===== src/rtl/shift_step_sequencer.sv =====
// Sequences a 64-bit load/enable shift register through greedy 8-steps then 1-steps.
// Optional SHIFT_STEP_SEQUENCER_ABORT_EN adds an abort input that cancels an in-flight request.
module shift_step_sequencer #(
  parameter int DATA_W = 64,
  parameter int CNT_W  = 6
) (
  input  logic              clk,
  input  logic              resetn,
  input  logic              start,
`ifdef SHIFT_STEP_SEQUENCER_ABORT_EN
  input  logic              abort,
`endif
  input  logic              dir,
  input  logic [CNT_W-1:0]  count,
  input  logic [DATA_W-1:0] data,
  output logic              ready,
  output logic              sh_load,
  output logic              sh_ena,
  output logic [1:0]        sh_amount,
  output logic [DATA_W-1:0] sh_data,
  input  logic [DATA_W-1:0] sh_q,
  output logic [DATA_W-1:0] result,
  output logic              result_valid
);

  typedef enum logic [2:0] {IDLE, LOAD, SHIFT, CAPTURE, DONE} state_t;

  state_t             state;
  logic [CNT_W-1:0]   rem;
  logic [CNT_W-1:0]   rem_dec;
  logic               op_dir;
  logic               abort_hit;

  always_comb rem_dec = (rem >= CNT_W'(8)) ? rem - CNT_W'(8) : rem - CNT_W'(1);

`ifdef SHIFT_STEP_SEQUENCER_ABORT_EN
  assign abort_hit = abort && (state == LOAD || state == SHIFT || state == CAPTURE);
`else
  assign abort_hit = 1'b0;
`endif

  // Outputs are registered with the state they belong to, so each is computed
  // from the next-state values rather than decoded after the fact.
  always_ff @(posedge clk or negedge resetn) begin
    if (!resetn) begin
      state        <= IDLE;
      rem          <= '0;
      op_dir       <= 1'b0;
      ready        <= 1'b1;
      sh_load      <= 1'b0;
      sh_ena       <= 1'b0;
      sh_amount    <= 2'b00;
      sh_data      <= '0;
      result       <= '0;
      result_valid <= 1'b0;
    end else begin
      sh_load      <= 1'b0;
      sh_ena       <= 1'b0;
      sh_amount    <= 2'b00;
      sh_data      <= '0;
      result_valid <= 1'b0;
      if (abort_hit) begin
        state <= IDLE;
        rem   <= '0;
        ready <= 1'b1;
      end else begin
        case (state)
          IDLE: begin
            if (start) begin
              op_dir  <= dir;
              rem     <= count;
              state   <= LOAD;
              ready   <= 1'b0;
              sh_load <= 1'b1;
              sh_data <= data;
            end
          end
          LOAD: begin
            if (rem != '0) begin
              state     <= SHIFT;
              sh_ena    <= 1'b1;
              sh_amount <= {op_dir, rem >= CNT_W'(8)};
            end else begin
              state <= CAPTURE;
            end
          end
          SHIFT: begin
            rem <= rem_dec;
            if (rem_dec == '0) begin
              state <= CAPTURE;
            end else begin
              sh_ena    <= 1'b1;
              sh_amount <= {op_dir, rem_dec >= CNT_W'(8)};
            end
          end
          CAPTURE: begin
            result       <= sh_q;
            result_valid <= 1'b1;
            state        <= DONE;
          end
          DONE: begin
            state <= IDLE;
            ready <= 1'b1;
          end
          default: begin
            state <= IDLE;
            ready <= 1'b1;
          end
        endcase
      end
    end
  end

endmodule


===== config.mk =====
export PLATFORM = asap7
export DESIGN_NAME = shift_step_sequencer
export DESIGN_NICKNAME = d
export VERILOG_FILES = /design/src/rtl/shift_step_sequencer.sv
export SDC_FILE = /design/constraint.sdc
export NUM_CORES = 1
export LEC_CHECK = 0
export ABC_CLOCK_PERIOD_IN_PS = 225
export BUFFER_PORTS_ARGS = -buffer_cell BUFx2_ASAP7_75t_R
export CAP_MARGIN = 20
export CORE_MARGIN = 1
export CORE_UTILIZATION = 42
export CORNER = TC
export DETAILED_ROUTE_END_ITERATION = 6
export PLACE_DENSITY_LB_ADDON = 0.2
export SYNTH_ARGS = -nofsm -noshare
export SYNTH_HDL_FRONTEND = slang
export SYNTH_SLANG_ARGS = --single-unit
export TNS_END_PERCENT = 10

===== constraint.sdc =====
# times in ps, capacitances in fF
create_clock -name clk -period 225 [get_ports clk]
set_clock_uncertainty 10 [all_clocks]
set_input_delay 45 -clock clk [delete_from_list [all_inputs] [get_ports clk]]
set_output_delay 45 -clock clk [all_outputs]
set_load 1 [all_outputs]

==> key figures, run 1 <==
Global route
  • Largest net degree at the start of global routing: 53
  • All-Layer GR Usage: 10.50%
  • First-pass GRT wire length: 3732 um
  • Vias in the first global route: 7512
  • GRT overflow: 0

Setup path
  • Worst path arrival time: 178 ps
  • Worst-path cell chain: INVx1 -> BUFx3
  • Critical Path Source Type: flop
  • Max incr delay on CP: 62 ps
  • Critical path data required time: 170 ps
  • Setup crit end kind: output port
  • Peak fanout along the critical path: 2
  • Cell count of the worst reg-to-reg path: 6
  • Worst path depth: 2
  • Worst path slowest cell: DFFASRHQNx1
  • WP buf/inv: 2
  • Kind of critical path: reg -> out
  • CP delay by family, top: flip-flops

Clock tree
  • CTS Buffer Depth: 2
  • Total CTS buffers: 17
  • CTS tree: built
  • Clk Latency, worst-skew pair: 83 ps
  • Htree depth: 4
  • CTS Root Cell: BUFx4
  • CTS clock-pin slew for the worst setup and hold paths: 16 ps
  • Clock sinks: 144

Place
  • Port Buffers: 271
  • Final Wtd Congestion: 0.5432
  • Cells after DPL: 1091
  • Post-DP HPWL: 1632 um

Yosys
  • #FFs+latches synth: 144
  • Cells after Synth: 570
  • Register area share after synthesis: 60.55%
  • Area share of fa/ha/maj cells after synthesis: 0%
  • Xor and xnor fraction of the mapped netlist area: 0.1779%
  • Compound-Gate Fraction of Synth Area: 9.930%
  • Cell Area, Synth: 90.15 um2
  • Top post-synthesis cells by area: DFFASRHQNx1 (61%), INVx1 (7.0%), AND3x1 (6.9%)
  • Main combinational cell family by area after synthesis: simple AND/OR/NAND/NOR gates
  • Post-synth top area share: 60.55%
  • Largest area contributor in the netlist: DFFASRHQNx1
  • Simple-gate portion of the synthesized area: 18.13%
  • Mean Syn Cell Area: 0.1582 um2
  • Yosys Warn Count: 1
  • Top post-synthesis cells by count: INVx1 (145), DFFASRHQNx1 (144), AND3x1 (71)
  • Cell variety after synth: 31
  • Ys async rst share: 100.0%
  • Most common flop cell mapped by yosys: DFFASRHQNx1
  • Count leader, synth: INVx1

Timing
  • Count of final setup violators: 139
  • Worst slew pin tran: 82.98 ps
  • Hold Fails Final Rpt: 0
  • Fmax: 4285 MHz
  • Slew HR: 74.07%
  • Post-layout worst setup margin: -8.371 ps
  • RSZ-0062 raised after global routing: true
  • Final worst-path cycle share: 103.7%
  • Max Slew Vio Count: 0
  • Tmin final: 233.4 ps

Route
  • DR WL/cell: 1.779 um
  • Vias: 8037
  • Post-Route WL: 2498 um
  • DR vias/cell: 5.724
  • DR iter-0 viols: 164
  • DRC Markers: 0
  • Number of nets with antenna violations after routing: 0
  • DRT Pass-1 Iters: 4

Layout
  • Final net count: 1424
  • # diodes: 0
  • Area Growth Syn to Fin: 63.74%
  • FILL cells: 987
  • Non-filler cells, final: 1404
  • Share of cells above drive strength 1: 58.17%

Power
  • Total power: 3348 uW
  • Peak VDD IR: 0.009186 V
  • Leak: 0.1204 uW
  • Pwr Density: 22680 nW/um2

Floorplanning
  • Row cnt: 53
  • Core area: 208.6 um2
  • Die height: 16.65 um
  • Die area: 277.2 um2
  • Io pins: 272
  • Die width: 16.65 um
  • Starting Density: 43.21%

Outcome
  • Status: complete, but fails checks
  • Violated checks: negative setup slack

Run
  • Max Cap Violations: 0

Worst hold path
  • Cell depth of the worst hold path: 4
  • HP Class: in -> reg
layout by cell type (no fill, tap or decap), types with 2 or more instances in the layout:
| cell | n |
|---|---|
| OAI21x1 | 2 |
| AND2x2 | 26 |
| TIEHIx1 | 144 |
| OA21x2 | 8 |
| AND2x4 | 41 |
| DFFASRHQNx1 | 144 |
| BUFx4 | 2 |
| BUFx10 | 18 |
| INVx6 | 3 |
| AND3x1 | 69 |
| AO21x2 | 50 |
| BUFx3 | 174 |
| BUFx12f | 3 |
| INVx2 | 2 |
| BUFx6f | 8 |
| BUFx2 | 400 |
| INVx3 | 6 |
| AND4x1 | 5 |
| OAI22x1 | 2 |
| INVx5 | 2 |
| AO21x1 | 18 |
| AO32x1 | 2 |
| NAND2x1 | 5 |
| OR2x2 | 5 |
| INVx1 | 144 |
| AND3x4 | 2 |
power breakdown:
group	switching [uW]	internal [uW]
sequential	88.1	1010
combinational	670	897
clock	312	373
total	1070	2280
worst paths after layout:
kind | start | end | slack (ps)
worst max-delay path | ready | ready | -8
worst min-delay path | data[2] | sh_data[2] | 4
worst max register to register | state[2] | result[46] | -8
worst min register to register | op_dir | sh_amount[1] | 58
max in group asynchronous | resetn | ready | 122
min in group asynchronous | resetn | result[32] | 14
area by class of cell:
cell class	instances	area (um2)	share of cell area, %
multi-input combinational	246	25.75	17.44
tap	106	3.091	2.094
inverter	147	6.488	4.395
clock buffer	20	3.820	2.588
clock inverter	11	1.006	0.6815
timing repair buffer	586	46.57	31.55
sequential	144	54.59	36.98
tie	144	6.299	4.267
stage by stage:
stage / TNS (ps) / hold slack [ps] / worst slack [ps] / util [%] / cell area, um2
after floorplan: -1330 / 8.332 / -16.40 / - / 96.48
after global placement: -291.1 / 47.06 / -8.750 / 57.17 / 119.3
after global routing: -1847 / -0.2814 / -17.39 / 70.75 / 147.6
after detailed placement: -198.8 / 46.93 / -8.419 / 57.17 / 119.3
final: -426.8 / 4.062 / -8.371 / 70.75 / 147.6
after CTS: -564.4 / -0.6082 / -9.829 / 69.08 / 144.1
state kept, by name, summed over array words and instances (netlist names):
signal / cells
sh_load: 1
sh_data: 64
result_valid: 1
rem: 6
sh_ena: 1
state: 3
op_dir: 1
result: 64
ready: 1
sh_amount: 2
logic make-up after synthesis:
group,Yosys count
other cells,1
compound gates,87
flops,144
buf+inv,179
xor+xnor,1
simple gates,158
metal layers:
| layer | global-route usage, % | wire length [um] | vias up |
|---|---|---|---|
| M7 | 0 | 0 | - |
| M6 | 0 | 0 | 0 |
| M5 | 4.134 | 174 | 0 |
| M4 | 3.237 | 239 | 199 |
| M3 | 22.99 | 1298 | 579 |
| M2 | 20.82 | 785 | 4246 |
| M1 | - | - | 3013 |
repair_timing:
action,in CTS,in global routing
gates resized for setup,142,5
hold buffers,227,36
endpoints found under the hold margin,150,36
pin swaps,18,14
endpoints found under the setup margin,242,263
setup buffers,11,8
worst min-delay path: stages:
cell	delay, ps
BUFx2	15
BUFx2	18
BUFx2	17
AND3x1	15
No activity file was read; power rests on OpenSTA's default activity.
==> run 2, diff against run 1 <==
--- a/config.mk
+++ b/config.mk
@@ -12,7 +12,7 @@
 export CORE_UTILIZATION = 42
 export CORNER = TC
 export DETAILED_ROUTE_END_ITERATION = 6
-export PLACE_DENSITY_LB_ADDON = 0.2
+export PLACE_DENSITY = 0.73
 export SYNTH_ARGS = -nofsm -noshare
 export SYNTH_HDL_FRONTEND = slang
 export SYNTH_SLANG_ARGS = --single-unit
==> run 2 against run 1 <==
  * The flow still finishes with violations (negative setup slack)
  * Via count grew 1.1%
  * Fmax shrank 3.5%
  * Cell area grew 0.98%
  * Setup slack lost 8.4 ps
  * Sequential power is essentially flat
  * First-iteration DRC count grew 9.1%
  * Global-route usage grew 0.42 points
  * Final cell count shrank 0.28%
  * Die area is the same
  * Largest cell class unchanged
  * Largest power group unchanged
  * Highest routed layer unchanged
==> key figures, run 2 (synthesized netlist as in run 1, its figures left out) <==
Outcome
  • Status: complete, but fails checks
  • Violated checks: negative setup slack

Setup path
  • R2R setup slack: -17 ps
  • Worst path slowest cell: DFFASRHQNx1
  • Cell count of the worst reg-to-reg path: 6
  • Worst path arrival time: 295 ps
  • Critical path data required time: 279 ps
  • CP delay by family, top: buffers and inverters
  • Reg2reg end: result[52]
  • Max incr delay on CP: 64 ps
  • Setup crit end kind: flop
  • Worst-path cell chain: INVx2 -> OR3x1 -> INVx3 -> BUFx24 -> AND2x2 -> AO21x1
  • WP buf/inv: 3
  • RR Startpoint: state[2]
  • Critical Path Source Type: flop
  • Kind of critical path: reg -> reg
  • Peak fanout along the critical path: 15

Timing
  • Fmax: 4137 MHz
  • Hold Fails Final Rpt: 0
  • Tmin final: 241.7 ps
  • RSZ-0062 raised after global routing: true
  • Setup TNS: -1133 ps
  • Max Slew Vio Count: 0
  • Post-layout worst setup margin: -16.73 ps
  • Slew HR: 52.98%
  • Count of final setup violators: 179
  • Worst slew pin tran: 150.5 ps
  • Final worst-path cycle share: 107.4%

Global route
  • Vias in the first global route: 7832
  • GRT overflow: 0
  • All-Layer GR Usage: 10.93%
  • Largest net degree at the start of global routing: 48
  • First-pass GRT wire length: 3852 um

Route
  • Post-Route WL: 2644 um
  • DRC Markers: 0
  • DRT Pass-1 Iters: 4
  • DR iter-0 viols: 179
  • DR vias/cell: 5.806
  • Number of nets with antenna violations after routing: 0
  • DR WL/cell: 1.889 um
  • Vias: 8128

Floorplanning
  • Die height: 16.65 um
  • Die area: 277.2 um2
  • Die width: 16.65 um
  • Starting Density: 43.21%
  • Row cnt: 53
  • Io pins: 272
  • Core area: 208.6 um2

Layout
  • Area Growth Syn to Fin: 65.34%
  • Commonest non-fill, non-tap cells in the layout: BUFx2 (409), BUFx3 (152), INVx1 (144), DFFASRHQNx1 (144), TIEHIx1 (144)
  • Multi-input gate area: 25.69 um2
  • Share of cells above drive strength 1: 58.04%
  • Top flop regs: result (64), sh_data (64), rem (6)
  • Most common cell after layout, fill and taps aside: BUFx2
  • Final instance area: 149.1 um2
  • Sequential cell area: 54.59 um2
  • Final net count: 1419
  • # diodes: 0
  • FILL cells: 861

Clock tree
  • CTS tree: built
  • Clock sinks: 144
  • CTS Buffer Depth: 2
  • Clk Latency, worst-skew pair: 84 ps
  • CTS Root Cell: BUFx4
  • Total CTS buffers: 17
  • Htree depth: 4
  • CTS clock-pin slew for the worst setup and hold paths: 17 ps

Place
  • Final Wtd Congestion: 0.5516
  • Post-DP HPWL: 1594 um
  • Post-DP Area: 119.5 um2
  • Port Buffers: 271

Worst hold path
  • HP Class: in -> reg
  • Cell depth of the worst hold path: 4
  • Hold_sp: data[53]
  • Hold endpoint: sh_data[53]

Run
  • Max Cap Violations: 0

Power
  • Pwr Density: 22650 nW/um2
  • Leak: 0.1220 uW
  • Peak VDD IR: 0.007898 V
run 2: cell count changes in the layout (fill, tap and decap cells not counted), moves of 2 or more:
cell | before | now
CKINVDCx5p33 | 0 | 3
BUFx3 | 174 | 152
BUFx12f | 3 | 1
BUFx16f | 0 | 2
INVx4 | 1 | 4
BUFx24 | 0 | 2
BUFx2 | 400 | 409
INVx3 | 6 | 2
BUFx6f | 8 | 11
BUFx4f | 0 | 2
run 2: worst max path at each step:
stage | startpoint | to | slack, ps | cells past startpoint
floorplan | state[1] | result[40] | -16 | 6
global placement | state[2] | result[44] | -9 | 6
detailed placement | state[2] | result[17] | -10 | 6
CTS | sh_data[44] | sh_data[44] | -13 | 2
global route | sh_data[44] | sh_data[44] | -25 | 2
finish | state[2] | result[52] | -17 | 6
run 2: per-layer routing:
layer | global-route usage (%) | vias up | wire [um]
M7 | 0 | - | 0
M6 | 0 | 0 | 0
M5 | 5.889 | 0 | 240
M4 | 3.307 | 234 | 256
M3 | 23.89 | 678 | 1410
M2 | 20.31 | 4212 | 736
M1 | - | 3004 | -
run 2: cell type report:
| cell class | instances | area share [%] |
|---|---|---|
| flip-flops and latches | 144 | 36.62 |
| repair buffers | 581 | 31.54 |
| multi-input cells | 246 | 17.24 |
| inverters | 147 | 4.353 |
| tie cells | 144 | 4.226 |
| clock buffers | 18 | 2.397 |
| well taps | 106 | 2.074 |
| clock inverters | 14 | 1.555 |
run 2: through the flow:
| step | utilization (%) | total power [uW] | hold slack [ps] | worst slack (ps) | instances |
|---|---|---|---|---|---|
| 3_5_place_dp | 57.28 | 2416 | 48.18 | -10.28 | 1089 |
| 6_report | 71.44 | 3376 | 3.456 | -16.73 | 1400 |
| 5_1_grt | 71.44 | 3479 | 0.02783 | -24.71 | 1400 |
| 4_1_cts | 69.43 | 3329 | -1.357 | -12.88 | 1350 |
| 3_3_place_gp | 57.28 | 2406 | 47.88 | -9.081 | 1089 |
| 2_1_floorplan | - | 1989 | 8.332 | -16.40 | 713 |
run 2: power breakdown:
part           leakage, uW  switching [uW]  internal (uW)
sequential          0.0230            94.4           1010
combinational       0.0918             667            890
clock              0.00719             350            368
total                0.122            1110           2260
run 2: tightest hold or removal path, cell delays in order:
cell and delay, ps:
BUFx2 16, BUFx2 18, BUFx2 17, AND3x1 14
run 2: repair_timing:
action,in CTS,in global routing
endpoints found under the hold margin,163,47
pin swaps,34,5
endpoints found under the setup margin,267,267
hold buffers,226,47
resized for setup,145,6
cloned,1,2
setup buffers,2,1
